===== config.mk =====
export PLATFORM = asap7
export DESIGN_NAME = io_loader
export DESIGN_NICKNAME = d
export VERILOG_FILES = /design/src/rtl/io_loader.sv
export SDC_FILE = /design/constraint.sdc
export NUM_CORES = 1
export LEC_CHECK = 0
export BUFFER_PORTS_ARGS = -buffer_cell BUFx2_ASAP7_75t_R
export CAP_MARGIN = 10
export CORE_MARGIN = 0.5
export CORE_UTILIZATION = 62
export CORNER = BC
export DETAILED_ROUTE_END_ITERATION = 10
export HOLD_SLACK_MARGIN = 5.0
export PLACE_DENSITY = 0.86
export SLEW_MARGIN = 20
export SYNTH_ARGS = -nofsm -noshare
export SYNTH_HDL_FRONTEND = slang
export SYNTH_SLANG_ARGS = --single-unit

===== constraint.sdc =====
# times in ps, capacitances in fF
create_clock -name clk -period 350 [get_ports clk]
set_input_delay 87.5 -clock clk [delete_from_list [all_inputs] [get_ports clk]]
set_output_delay 87.5 -clock clk [all_outputs]
set_load 0.5 [all_outputs]

===== src/rtl/io_loader.sv =====
// Byte-stream memory loader: decodes a CMD/LEN header, assembles little-endian
// words and drives the I/O selector with a write address and one-cycle strobe.
module io_loader #(
  parameter int unsigned WIDTH      = 32,
  parameter int unsigned ADDR_WIDTH = 10
) (
  input  logic                  clk,
  input  logic                  rst_n,
  input  logic                  rx_valid,
  input  logic [7:0]            rx_data,
  output logic                  rx_ready,
  output logic                  selector,
  output logic [WIDTH-1:0]      data_in,
  output logic [ADDR_WIDTH-1:0] wr_addr,
  output logic                  wr_en,
  output logic                  busy,
  output logic                  done,
  output logic                  err
);

  localparam int unsigned CNT_W  = 16;
  localparam int unsigned LANE_W = 2;
  localparam logic [CNT_W:0] DEPTH = (CNT_W+1)'(1) << ADDR_WIDTH;

  typedef enum logic [2:0] {
    S_IDLE,
    S_LEN_LO,
    S_LEN_HI,
    S_DATA,
    S_WRITE,
    S_DONE
  } state_t;

  state_t              state;
  state_t              state_nxt;
  logic [CNT_W-1:0]    count;
  logic [LANE_W-1:0]   lane;
  logic                accept;
  logic                cmd_ok;
  logic [CNT_W-1:0]    len;
  logic                len_zero;
  logic                len_over;

  assign accept   = rx_valid && rx_ready;
  assign cmd_ok   = (rx_data == 8'hA0) || (rx_data == 8'hA1);
  // Full frame length as seen while the high byte is on the bus
  assign len      = {rx_data, count[7:0]};
  assign len_zero = (len == '0);
  assign len_over = {1'b0, len} > DEPTH;

  // State register
  always_ff @(posedge clk or negedge rst_n) begin
    if (!rst_n) state <= S_IDLE;
    else        state <= state_nxt;
  end

  // Next-state logic
  always_comb begin
    state_nxt = state;
    case (state)
      S_IDLE:   if (accept && cmd_ok) state_nxt = S_LEN_LO;
      S_LEN_LO: if (accept) state_nxt = S_LEN_HI;
      S_LEN_HI: begin
        if (accept) begin
          if (len_zero)      state_nxt = S_DONE;
          else if (len_over) state_nxt = S_IDLE;
          else               state_nxt = S_DATA;
        end
      end
      S_DATA:   if (accept && (lane == 2'd3)) state_nxt = S_WRITE;
      S_WRITE:  state_nxt = (count == CNT_W'(1)) ? S_DONE : S_DATA;
      S_DONE:   state_nxt = S_IDLE;
      default:  state_nxt = S_IDLE;
    endcase
  end

  // Byte acceptance is purely a function of state
  always_comb begin
    rx_ready = 1'b0;
    case (state)
      S_IDLE, S_LEN_LO, S_LEN_HI, S_DATA: rx_ready = 1'b1;
      default:                            rx_ready = 1'b0;
    endcase
  end

  // Registered datapath; strobes are decoded from the upcoming state
  always_ff @(posedge clk or negedge rst_n) begin
    if (!rst_n) begin
      selector <= 1'b0;
      data_in  <= '0;
      wr_addr  <= '0;
      wr_en    <= 1'b0;
      busy     <= 1'b0;
      done     <= 1'b0;
      err      <= 1'b0;
      count    <= '0;
      lane     <= '0;
    end else begin
      wr_en <= (state_nxt == S_WRITE);
      done  <= (state_nxt == S_DONE);
      busy  <= (state_nxt != S_IDLE);
      case (state)
        S_IDLE: begin
          if (accept) begin
            if (cmd_ok) begin
              selector <= rx_data[0];
              err      <= 1'b0;
            end else begin
              err <= 1'b1;
            end
          end
        end
        S_LEN_LO: if (accept) count[7:0] <= rx_data;
        S_LEN_HI: begin
          if (accept) begin
            count[15:8] <= rx_data;
            lane        <= '0;
            wr_addr     <= '0;
            if (!len_zero && len_over) err <= 1'b1;
          end
        end
        S_DATA: begin
          if (accept) begin
            data_in[{lane, 3'b000} +: 8] <= rx_data;
            lane                         <= LANE_W'(lane + 2'd1);
          end
        end
        S_WRITE: begin
          wr_addr <= ADDR_WIDTH'(wr_addr + ADDR_WIDTH'(1));
          count   <= CNT_W'(count - CNT_W'(1));
        end
        default: ;
      endcase
    end
  end

endmodule


After elaboration in Yosys (flattened, before gate mapping)
Index checks and enable logic that the tools add are counted.
- add/subtract/negate cells: 4
- multiplexer cells: 23
- shift operators: 2
- $lt $le $gt $ge: 1
- reductions and logical operators: 20
- eq/ne operators: 15
- operators with widths (operator ; number):
    $bwmux 32 ; 1
    $pmux 8 s2 ; 2
    $shift 8x7->32 const A ; 1
    $shiftx 8x7->32 ; 1
    $pmux 10 s2 ; 1
    $mux 3 ; 6
    $eq 16x1->1 const B ; 1
    $eq 8x8->1 const B ; 2
    $gt 16x11->1 const B ; 1
    $logic_not 16->1 ; 1
    $sub 16x1->16 const B ; 1
    $pmux 3 s5 ; 1
    $add 10x1->10 const B ; 1
    $mux 10 ; 1
    $ne 2x2->1 const B ; 5
    $eq 3x3->1 const B ; 3
    $mux 8 ; 1
    $reduce_bool 2->1 ; 4
    $neg 5->7 ; 1
    $eq 3x2->1 const B ; 2
    $mux 2 ; 3
    $reduce_and 2->1 ; 3
    $reduce_and 3->1 ; 2
    $mux 1 ; 5
    12 further kinds ; 15
- register bits: 68
- logic and storage cells: 76
- output and inout port bits: 48
- input bits: 11

Longest topological paths before layout
Gate-level depths: netlist (run 1).
- depth after elaboration: 8
- gate-level depth with buffers: 9
- gate-level depth less buffers: 6

Worst setup path after synthesis (run 1)
No wires, ideal clock.
- kind: input -> register
- start: in rx_valid
- end: reg data_in[22]
- library setup time: 14.7 ps
- data arrival time: 229.6 ps
- data required time: 335.3 ps
- stages on the path: 8
- path slack: 105.8 ps
- path through: BUFx6f > NAND2x2 > OR4x1 > OR2x2 > BUFx2 > BUFx3 > NAND2x1 > OA21x2
- word-level cells in the longest chain between the ends: 2
- RTL lines (item ; line ; text):
    start, declared ; 9 ; input logic rx_valid,
    $logic_and 1x1->1 ; 44 ; assign accept = rx_valid && rx_ready;
    $reduce_and 2->1 (no source line) ; - ;
    end signal, assigned by index ; 124 ; data_in[{lane, 3'b000} +: 8] <= rx_data;
    end, declared ; 13 ; output logic [WIDTH-1:0] data_in,
Every way passes these cells.
A chain may end at the register's enable or synchronous reset.

Worst setup path in the final report (run 1)
- start: reg state[2]
- end: reg count[6]
- word-level cells in the longest chain between the ends: 6
- elaborated cells between the ends (all ways): 12
- those cells by class: eq/ne (5); mux (2); reduce/logical (5)
- RTL lines (item ; line ; text):
    start, declared ; 34 ; state_t state;
    start signal, assigned ; 54 ; else state <= state_nxt;
    $eq 3x1->1, or another cell as far along ; 80, 102 ;
    $reduce_or 4->1 ; 80 ; case (state)
    $mux 1 ; 80 ;
    $logic_and 1x1->1 ; 44 ;
    $ne 2x2->1 (no source line) ; - ;
    $reduce_and 2->1 (no source line) ; - ;
    end signal, assigned ; 113 ; S_LEN_LO: if (accept) count[7:0] <= rx_data;
    end signal, assigned ; 130 ; count <= CNT_W'(count - CNT_W'(1));
    end, declared ; 36 ; logic [CNT_W-1:0] count;
Several ways; a longest one is shown, not always the timed one.

==> results of run 1 <==
## critical path: stages, from the launching register on
cell	delay, ps
DFFASRHQNx1	78
NOR2x1	70
NOR2x1	39
OA21x2	24
AO221x1	23
## placed cells by master, fill, tap and decap left out, drive strengths merged, types with 11 or more instances in the layout
cell type and instances:
OA21 25, INV 77, BUF 68, OR2 11
AO21 37, OR4 11, DFFASRHQN 68, TIEHI 68
NAND2 26, AND2 18, OAI21 11, NOR2 12
AO221 12, AND3 13
## flip-flops by register name, summed over array words and instances, names as in the netlist
signal / count
wr_en: 1
done: 1
err: 1
selector: 1
data_in: 32
count: 16
state: 3
lane: 2
wr_addr: 10
busy: 1
## final timing paths
| check | cells after the start | from | end |
|---|---|---|---|
| max reg2reg | 4 | state[2] | count[6] |
| min reg2reg | 1 | err | err |
| min in group asynchronous | 1 | rst_n | wr_addr[4] |
| max in group asynchronous | 2 | rst_n | lane[1] |
| min | 1 | err | err |
| max | 4 | state[2] | count[6] |
## stage by stage
| step | cells | setup WS (ps) | hold WS (ps) |
|---|---|---|---|
| finish | 563 | 106 | 40.6 |
| floorplan | 444 | 106 | 38.2 |
| global route | 563 | 102 | 40.4 |
| detailed placement | 547 | 89.0 | 40.4 |
| global placement | 547 | 91.6 | 40.2 |
| CTS | 563 | 110 | 40.7 |
## power groups by stage
| stage | Combinational [W] | Clock, W | Sequential (W) |
|---|---|---|---|
| final | 0.0000661 | 0.000168 | 0.000242 |
| after global routing | 0.0000690 | 0.000177 | 0.000243 |
| after CTS | 0.0000652 | 0.000168 | 0.000242 |
| after detailed placement | 0.0000650 | 0 | 0.000249 |
| after global placement | 0.0000638 | 0 | 0.000248 |
| after floorplan | 0.0000514 | 0 | 0.000246 |
## final cells by class
type / count / area [um^2]
Fill cell: 447 / 20.4
Tie cell: 68 / 2.97
Timing Repair Buffer: 59 / 4.32
Clock inverter: 7 / 0.612
Inverter: 70 / 3.13
Tap cell: 66 / 1.92
Sequential cell: 68 / 25.8
Multi-Input combinational cell: 216 / 21.5
Clock buffer: 9 / 0.656
## cell usage after synthesis (all sizes together)
cell type,n
AO221,12
TIEHI,1
AOI21,7
DFFASRHQN,68
AND2,18
NAND2,26
AND3,13
AO21,37
OR2,11
AO211,1
OR4,11
NOR3,2
AND4,9
OR3,9
OR5,1
INV,70
OA21,25
BUF,22
NOR2,12
AO32,4
OA211,4
AND5,3
OAI21,11
## cells by family after synthesis
kind of cell,Yosys count
compound gates,101
buf+inv,92
flops,68
simple gates,115
other cells,1
## routing by layer
metal  part of all wire  wire length [um]  global-route usage  vias up
M3                 0.52               510               0.264      312
M6                    0                 0                   0        0
M4                 0.12               114              0.0275       51
M2                 0.33               321               0.278     2115
M1                    -                 -                   -     1417
M5                0.031                30              0.0339        0
M7                    0                 0                   0        -
==> out/qor.txt, run 1 <==
Status -> complete, no violations
Number of global-route vias before repair -> 3522
HP Class -> register to register
Die extent in y -> 10.2 um
Critical path class -> register to register
CTS buffer count -> 9
Slew headroom -> 0.577
Combinational share of power -> 0.139
Post-route DRC -> 0
Tightest Pin Transition -> 135 ps
P_int -> 0.000299 W
Vias post-DR -> 3895
Unrepaired setup endpoints after global routing -> false
Gr ovfl total -> 0
Final instance area -> 60.9 um^2
Simple-gate share of the synthesized area -> 0.204
Final Wtd Congestion -> 0.521
Wire per inst -> 1.74 um
Post-DRT Antenna Nets -> 0
Resized Gates After CTS -> 0
Final nets -> 503
Total power -> 0.000477 W
Yosys Warn Count -> 1
Syn_area_per_cell -> 0.139 um^2
Clock net sink count -> 68
HPWL Detailed -> 693 um
Pre-Repair DR Iteration Count -> 2
CP Data Required Time -> 394 ps
# port buffers -> 58
Die ar. -> 104 um^2
Core area -> 81.3 um^2
Area grow syn2layout -> 16.5%
Sequential power share -> 0.509
Slew Viols, Final -> 0
Yosys top cell area share -> 0.493
Post-synthesis adder-cell area fraction -> 0
Xor/xnor share of the synthesized area -> 0
Total GRT Usage -> 0.123
Pwr dens -> 7830 nW/um^2
Count of cell types in the netlist -> 28
Crit. End Element -> register
Switch share -> 0.373
Achievable Freq -> 4.11 GHz
Drt via density -> 6.92
Die X -> 10.2 um
CTS tree -> done
Startpoint types -> register
Fin. Hold Viols -> 0
Share of layout cells above drive strength 1 -> 0.276
Post-synthesis compound-gate area fraction -> 0.207
CTS max path bufs -> 2
Wire length of the first global-routing pass -> 1590 um
Clk slew on worst S/H paths -> 29 ps
IO Pins -> 59
Hold Buf Count CTS -> 0
Tcrit/Tclk final -> 0.696
Worst-skew pair later-pin latency -> 47 ps
Fin crit period -> 244 ps
Main area contributors after synthesis -> DFFASRHQNx1 (49%), AO21x1 (6.2%), INVx1 (5.8%), OA21x2 (4.9%), NAND2x1 (4.2%)
Largest family of logic cells by synthesized area -> compound AO/OA/AOI/OAI gates
Internal reg-to-reg setup slack -> 106 ps
Final setup fails -> 0
Pleak -> 32.5 nW
H-tree level count -> 3
Clock Power Share -> 0.353
Largest net degree at the start of global routing -> 52
Post-CTS Setup Bufs -> 0
Root Driver -> BUFx2
VDD IR-drop max -> 2.44 mV
DRT Wirelength -> 977 um
Cell count after synthesis -> 377
Fin util -> 0.749
Clock skew -> 4.09 ps
Cell area after synthesis -> 52.3 um^2
CP max FO -> 25
Worst Path Arrival -> 288 ps
Antenna Cells -> 0
Switching Power -> 0.000178 W
FF+latch count, synth -> 68
Register area share after synthesis -> 0.493
Total negative setup slack -> 0 ps
Placed Area -> 59.6 um^2
# rows -> 33
Initial Utilization -> 0.643
DR iter-0 viols -> 96
Area leader, netlist -> DFFASRHQNx1
Max-Cap Viols -> 0
No activity file was read; power rests on OpenSTA's default activity.
==> inputs of run 2 (changes only) <==
ABC_AREA = 1   (was not set)
CORE_UTILIZATION = 58   (was 62)
PLACE_DENSITY = 0.8   (was 0.86)
clock period = 230 ps   (was 350 ps; I/O delays follow)
==> run 2 against run 1 <==
Setup slack worse by 89 ps. Sequential share of layout area is 3.9 points lower. First-iteration DRC count grew 40%. Combinational power rose by 120%. Highest routed layer unchanged. Register-to-register slack got worse by 89 ps. Sequential cell count unchanged. Core utilization shrank 5.1 points. Final area up 10%. Synthesized cell count up 9.8%. Maximum frequency up 15%. Die area up 15%.
==> out/qor.txt, run 2 <==
Status -> complete, no violations
H-tree level count -> 3
Multi-input logic area -> 25.7 um^2
Wire length of the first global-routing pass -> 1700 um
# rows -> 36
CTS max path bufs -> 2
Final Wtd Congestion -> 0.545
Core area -> 96.1 um^2
Fill count -> 507
Die ar. -> 120 um^2
Achievable Freq -> 4.71 GHz
Clk slew on worst S/H paths -> 28 ps
Count of cell types in the netlist -> 39
Slew Viols, Final -> 0
Area grow syn2layout -> 17.2%
Tightest Pin Transition -> 90.5 ps
Die extent in y -> 10.9 um
Syn_area_per_cell -> 0.138 um^2
Critical Path Most Common Cell -> NAND2x1
Clock skew -> 4.18 ps
Internal reg-to-reg setup slack -> 18 ps
Pwr dens -> 12800 nW/um^2
Total power -> 0.000857 W
# port buffers -> 58
DR iter-0 viols -> 134
Gr ovfl total -> 0
Cell count after synthesis -> 414
Largest net degree at the start of global routing -> 42
IO Pins -> 59
Fin crit period -> 212 ps
R2R Path End -> count[10]
Slew headroom -> 0.717
Final nets -> 555
Synth top cells by count -> INVx1 (69), DFFASRHQNx1 (68), NOR2x1 (59)
CP Data Required Time -> 264 ps
Final Worst Setup Slack -> 17.9 ps
Top-count cell post-synth -> INVx1
CTS buffer count -> 9
Register area -> 25.8 um^2
Pre-Repair DR Iteration Count -> 4
Max reg flops -> 32
CP max stage delay -> 63 ps
Post-CTS Setup Bufs -> 0
DRT Wirelength -> 1030 um
Root Driver -> BUFx2
Drt via density -> 6.31
Most common cell after layout, fill and taps aside -> INVx1
Async S/R FF share, synth -> 1.00
Commonest register cell after synthesis -> DFFASRHQNx1
Number of global-route vias before repair -> 3695
Crit. End Element -> register
Total negative setup slack -> 0 ps
CP bufs+invs -> 0
Final instance area -> 67.1 um^2
Vias post-DR -> 3917
Yosys top cell area share -> 0.450
Cell family with most CP delay -> simple AND/OR/NAND/NOR gates
Worst-skew pair later-pin latency -> 48 ps
Total GRT Usage -> 0.110
FF+latch count, synth -> 68
DP Worst Slack -> 16.6 ps
RR Startpoint -> count[0]
Biggest register -> data_in
Pleak -> 36.9 nW
Initial Utilization -> 0.596
Main area contributors after synthesis -> DFFASRHQNx1 (45%), NOR2x1 (9.0%), AO21x1 (8.6%), NAND2x1 (6.0%), INVx1 (5.3%)
Fin. Hold Viols -> 0
Clock net sink count -> 68
Hold WS -> 19.8 ps
HP Class -> input pin to async pin
R2R depth -> 8
Placed Area -> 65.2 um^2
Register area share after synthesis -> 0.450
CP max-delay cell -> DFFASRHQNx1
Hold Buf Count CTS -> 0
Share of layout cells above drive strength 1 -> 0.230
Max-Cap Viols -> 0
VDD IR-drop max -> 3.96 mV
Yosys Warn Count -> 1
Largest registers -> data_in (32), count (16), wr_addr (10)
Die X -> 10.9 um
Unrepaired setup endpoints after global routing -> false
Most frequent cells in the layout -> INVx1 (69), DFFASRHQNx1 (68), TIEHIx1 (68), BUFx2 (67), NOR2x1 (59)
Area leader, netlist -> DFFASRHQNx1
HPWL Detailed -> 776 um
Post-DRT Antenna Nets -> 0
CP Cell Sequence -> NAND2x2 > NOR2x2 > NAND2x2 > NOR2x1 > NAND2x1 > NAND2x1 > AO21x1 > NAND2x1
Startpoint types -> register
Critical path class -> register to register
Tcrit/Tclk final -> 0.922
Antenna Cells -> 0
Final setup fails -> 0
Worst Path Arrival -> 246 ps
Wire per inst -> 1.67 um
Resized Gates After CTS -> 0
CTS tree -> done
Post-route DRC -> 0
CP max FO -> 7
Cell area after synthesis -> 57.2 um^2
-- run 2: worst reg2reg max path: stages (launching register included) --
cell and delay (ps):
DFFASRHQNx1 63, NAND2x2 23, NOR2x2 21, NAND2x2 25, NOR2x1 19, NAND2x1 15
NAND2x1 8, AO21x1 17, NAND2x1 8
-- run 2: per-stage QoR --
stage | cells | utilization
after floorplan | 481 | -
after global placement | 605 | 0.679
after detailed placement | 605 | 0.679
after CTS | 621 | 0.698
after global routing | 621 | 0.698
final | 621 | 0.698
-- run 2: cells by family after synthesis --
logic type	count (synthesis)	share of synthesized area
and+or+nand+nor	147	0.249
xor gates and xnor gates	7	0.0196
DFF	68	0.450
other	1	0.000764
buffers and inverters	92	0.100
AOI/OAI and AO/OA	99	0.180
-- run 2: metal layers --
metal  vias to the layer above  global-route usage  wire length, um
M7                           -                   0                0
M6                           0                   0                0
M5                           0              0.0341               35
M4                          46              0.0313              122
M3                         282               0.211              506
M2                        2084               0.269              369
M1                        1505                   -                -
-- run 2: how the worst max path moves through the flow --
stage          slack, ps        end  cells past startpoint  startpoint
5_1_grt               11  count[10]                      8    count[0]
3_3_place_gp          18  count[11]                      7    rx_valid
6_report              18  count[10]                      8    count[0]
2_1_floorplan         39  count[10]                      8    count[0]
3_5_place_dp          17  count[11]                      7    rx_valid
4_1_cts               19  count[10]                      8    count[0]
-- run 2: final cells by class --
cell class,instances,area share
flip-flops and latches,68,0.384
clock buffers,11,0.0167
inverters,78,0.0557
tie cells,68,0.0443
clock inverters,5,0.0104
multi-input cells,253,0.383
well taps,72,0.0313
repair buffers,66,0.0743
-- run 2: power by group --
group          switching [W]  internal (W)  leakage [nW]
combinational      0.0000865     0.0000616          27.7
sequential         0.0000349      0.000363          7.89
clock               0.000181      0.000129          1.24
==> inputs of run 3 (changes only) <==
CORE_UTILIZATION = 53   (was 58)
PLACE_DENSITY = 0.78   (was 0.8)
clock period = 180 ps   (was 230 ps; I/O delays follow)
==> run 3 against run 2 <==
The flow now finishes with violations (negative setup slack). Non-clock buffer count increased by 72. Worst hold slack got worse by 10 ps. Final area increased by 12%. Sequential power increased by 24%. Clock skew decreased by 0.31 ps. Total power increased by 32%. Largest power group unchanged. Highest routed layer unchanged.
==> out/qor.txt, run 3 (synthesis gave the netlist of run 2 again) <==
Area grow syn2layout -> 31.5%
Clk slew on worst S/H paths -> 26 ps
Fill count -> 542
Startpoint types -> register
Largest net degree at the start of global routing -> 69
Final Worst Setup Slack -> -6.74 ps
Unrepaired setup endpoints after global routing -> true
Worst-skew pair later-pin latency -> 46 ps
Tcrit/Tclk final -> 1.04
Worst Path Arrival -> 220 ps
Number of global-route vias before repair -> 3804
VDD IR-drop max -> 6.57 mV
# rows -> 38
Clock net sink count -> 68
Slew Viols, Final -> 0
H-tree level count -> 3
Most frequent cells in the layout -> DFFASRHQNx1 (68), TIEHIx1 (68), BUFx3 (66), INVx1 (65), BUFx2 (65)
DR iter-0 viols -> 78
RR Startpoint -> count[4]
CTS max path bufs -> 2
Fin. Hold Viols -> 0
Biggest register -> data_in
Gr ovfl total -> 0
Die ar. -> 130 um^2
CTS tree -> done
Die X -> 11.4 um
M3 usage -> 0.227
Clock Power Share -> 0.341
Die extent in y -> 11.4 um
Largest registers -> data_in (32), count (16), wr_addr (10)
Slew headroom -> 0.656
Total power -> 0.00113 W
Wire length of the first global-routing pass -> 1790 um
Fin util -> 0.711
M2 GRT Util -> 0.268
Core area -> 106 um^2
HPWL Detailed -> 830 um
M4 usage -> 0.0208
Sequential power share -> 0.437
Achievable Freq -> 5.36 GHz
Clock skew -> 3.88 ps
Critical path class -> register to register
CTS buffer count -> 9
Pleak -> 47.3 nW
Switch share -> 0.338
Failing checks -> negative setup slack
Drt via density -> 6.11
Pwr dens -> 15100 nW/um^2
R2R Path End -> count[10]
Initial Utilization -> 0.541
R2R depth -> 8
Grt peak-use layer -> M2
Total GRT Usage -> 0.112
Post-DRT Antenna Nets -> 0
Internal reg-to-reg setup slack -> -7 ps
Share of layout cells above drive strength 1 -> 0.347
Final nets -> 628
Pre-Repair DR Iteration Count -> 4
Antenna Cells -> 0
Wire per inst -> 1.64 um
Crit. End Element -> register
Final setup fails -> 13
P_int -> 0.000749 W
Vias post-DR -> 4263
Final Wtd Congestion -> 0.580
Tightest Pin Transition -> 110 ps
Post-route DRC -> 0
CP Data Required Time -> 213 ps
Fin crit period -> 187 ps
Max reg flops -> 32
Switching Power -> 0.000383 W
Status -> finished with violations
DRT Wirelength -> 1150 um
DP Worst Slack -> -2.19 ps
Max-Cap Viols -> 0
IO Pins -> 59
# port buffers -> 58
Combinational share of power -> 0.222
HP Class -> input pin to async pin
Root Driver -> BUFx2
CP max FO -> 6
## run 3: power groups by stage
stage / sequential (W) / combinational, W / clock [W]
after floorplan: 0.000518 / 0.000150 / 0
after global placement: 0.000509 / 0.000238 / 0
after detailed placement: 0.000510 / 0.000240 / 0
after CTS: 0.000495 / 0.000249 / 0.000388
after global routing: 0.000498 / 0.000263 / 0.000406
final: 0.000495 / 0.000252 / 0.000386
## run 3: through the flow
step	TNS [ps]	instance area, um^2	cells	hold slack (ps)
3_5_place_dp	-7.48	70.3	658	40.6
2_1_floorplan	-18.3	60.3	481	28.1
3_3_place_gp	-0.623	70.3	658	39.0
6_report	-42.1	75.2	698	9.87
4_1_cts	-12.6	72.9	684	12.4
5_1_grt	-141	75.2	698	10.0
## run 3: worst max-delay path: stages (launching register included)
cell and delay (ps):
DFFASRHQNx1 48, NAND2x1 17, NOR2x1 19, NAND2x2 24, NOR2x1 15, NAND2x1 16, NAND2x1 8, AO21x1 17
NAND2x1 8
## run 3: area by class of cell
type	instances	area, um^2	area share
multi-input cells	254	26.8	0.356
clock inverters	4	0.350	0.00465
clock buffers	12	1.24	0.0165
repair buffers	138	12.1	0.161
well taps	76	2.22	0.0295
flip-flops and latches	68	25.8	0.343
inverters	78	3.79	0.0504
tie cells	68	2.97	0.0395
## run 3: worst max path at each step
stage | slack, ps | to | start
finish | -7 | count[10] | count[4]
global route | -12 | count[10] | count[4]
CTS | -2 | count[7] | state[2]
detailed placement | -2 | done | state[2]
global placement | -0.6 | done | state[2]
floorplan | -8 | count[10] | count[0]
## run 3: repair_timing
item                       in CTS  in global routing
hold buffers                    0                  0
setup buffers                  10                 10
resized for setup               4                 28
pin swaps                       8                 19
cloned                          0                  4
setup endpoints to repair      27                 47
## run 3: metal layers
layer	routed length [um]	share of wire
M7	0	0
M6	0	0
M5	34	0.030
M4	118	0.10
M3	580	0.51
M2	410	0.36
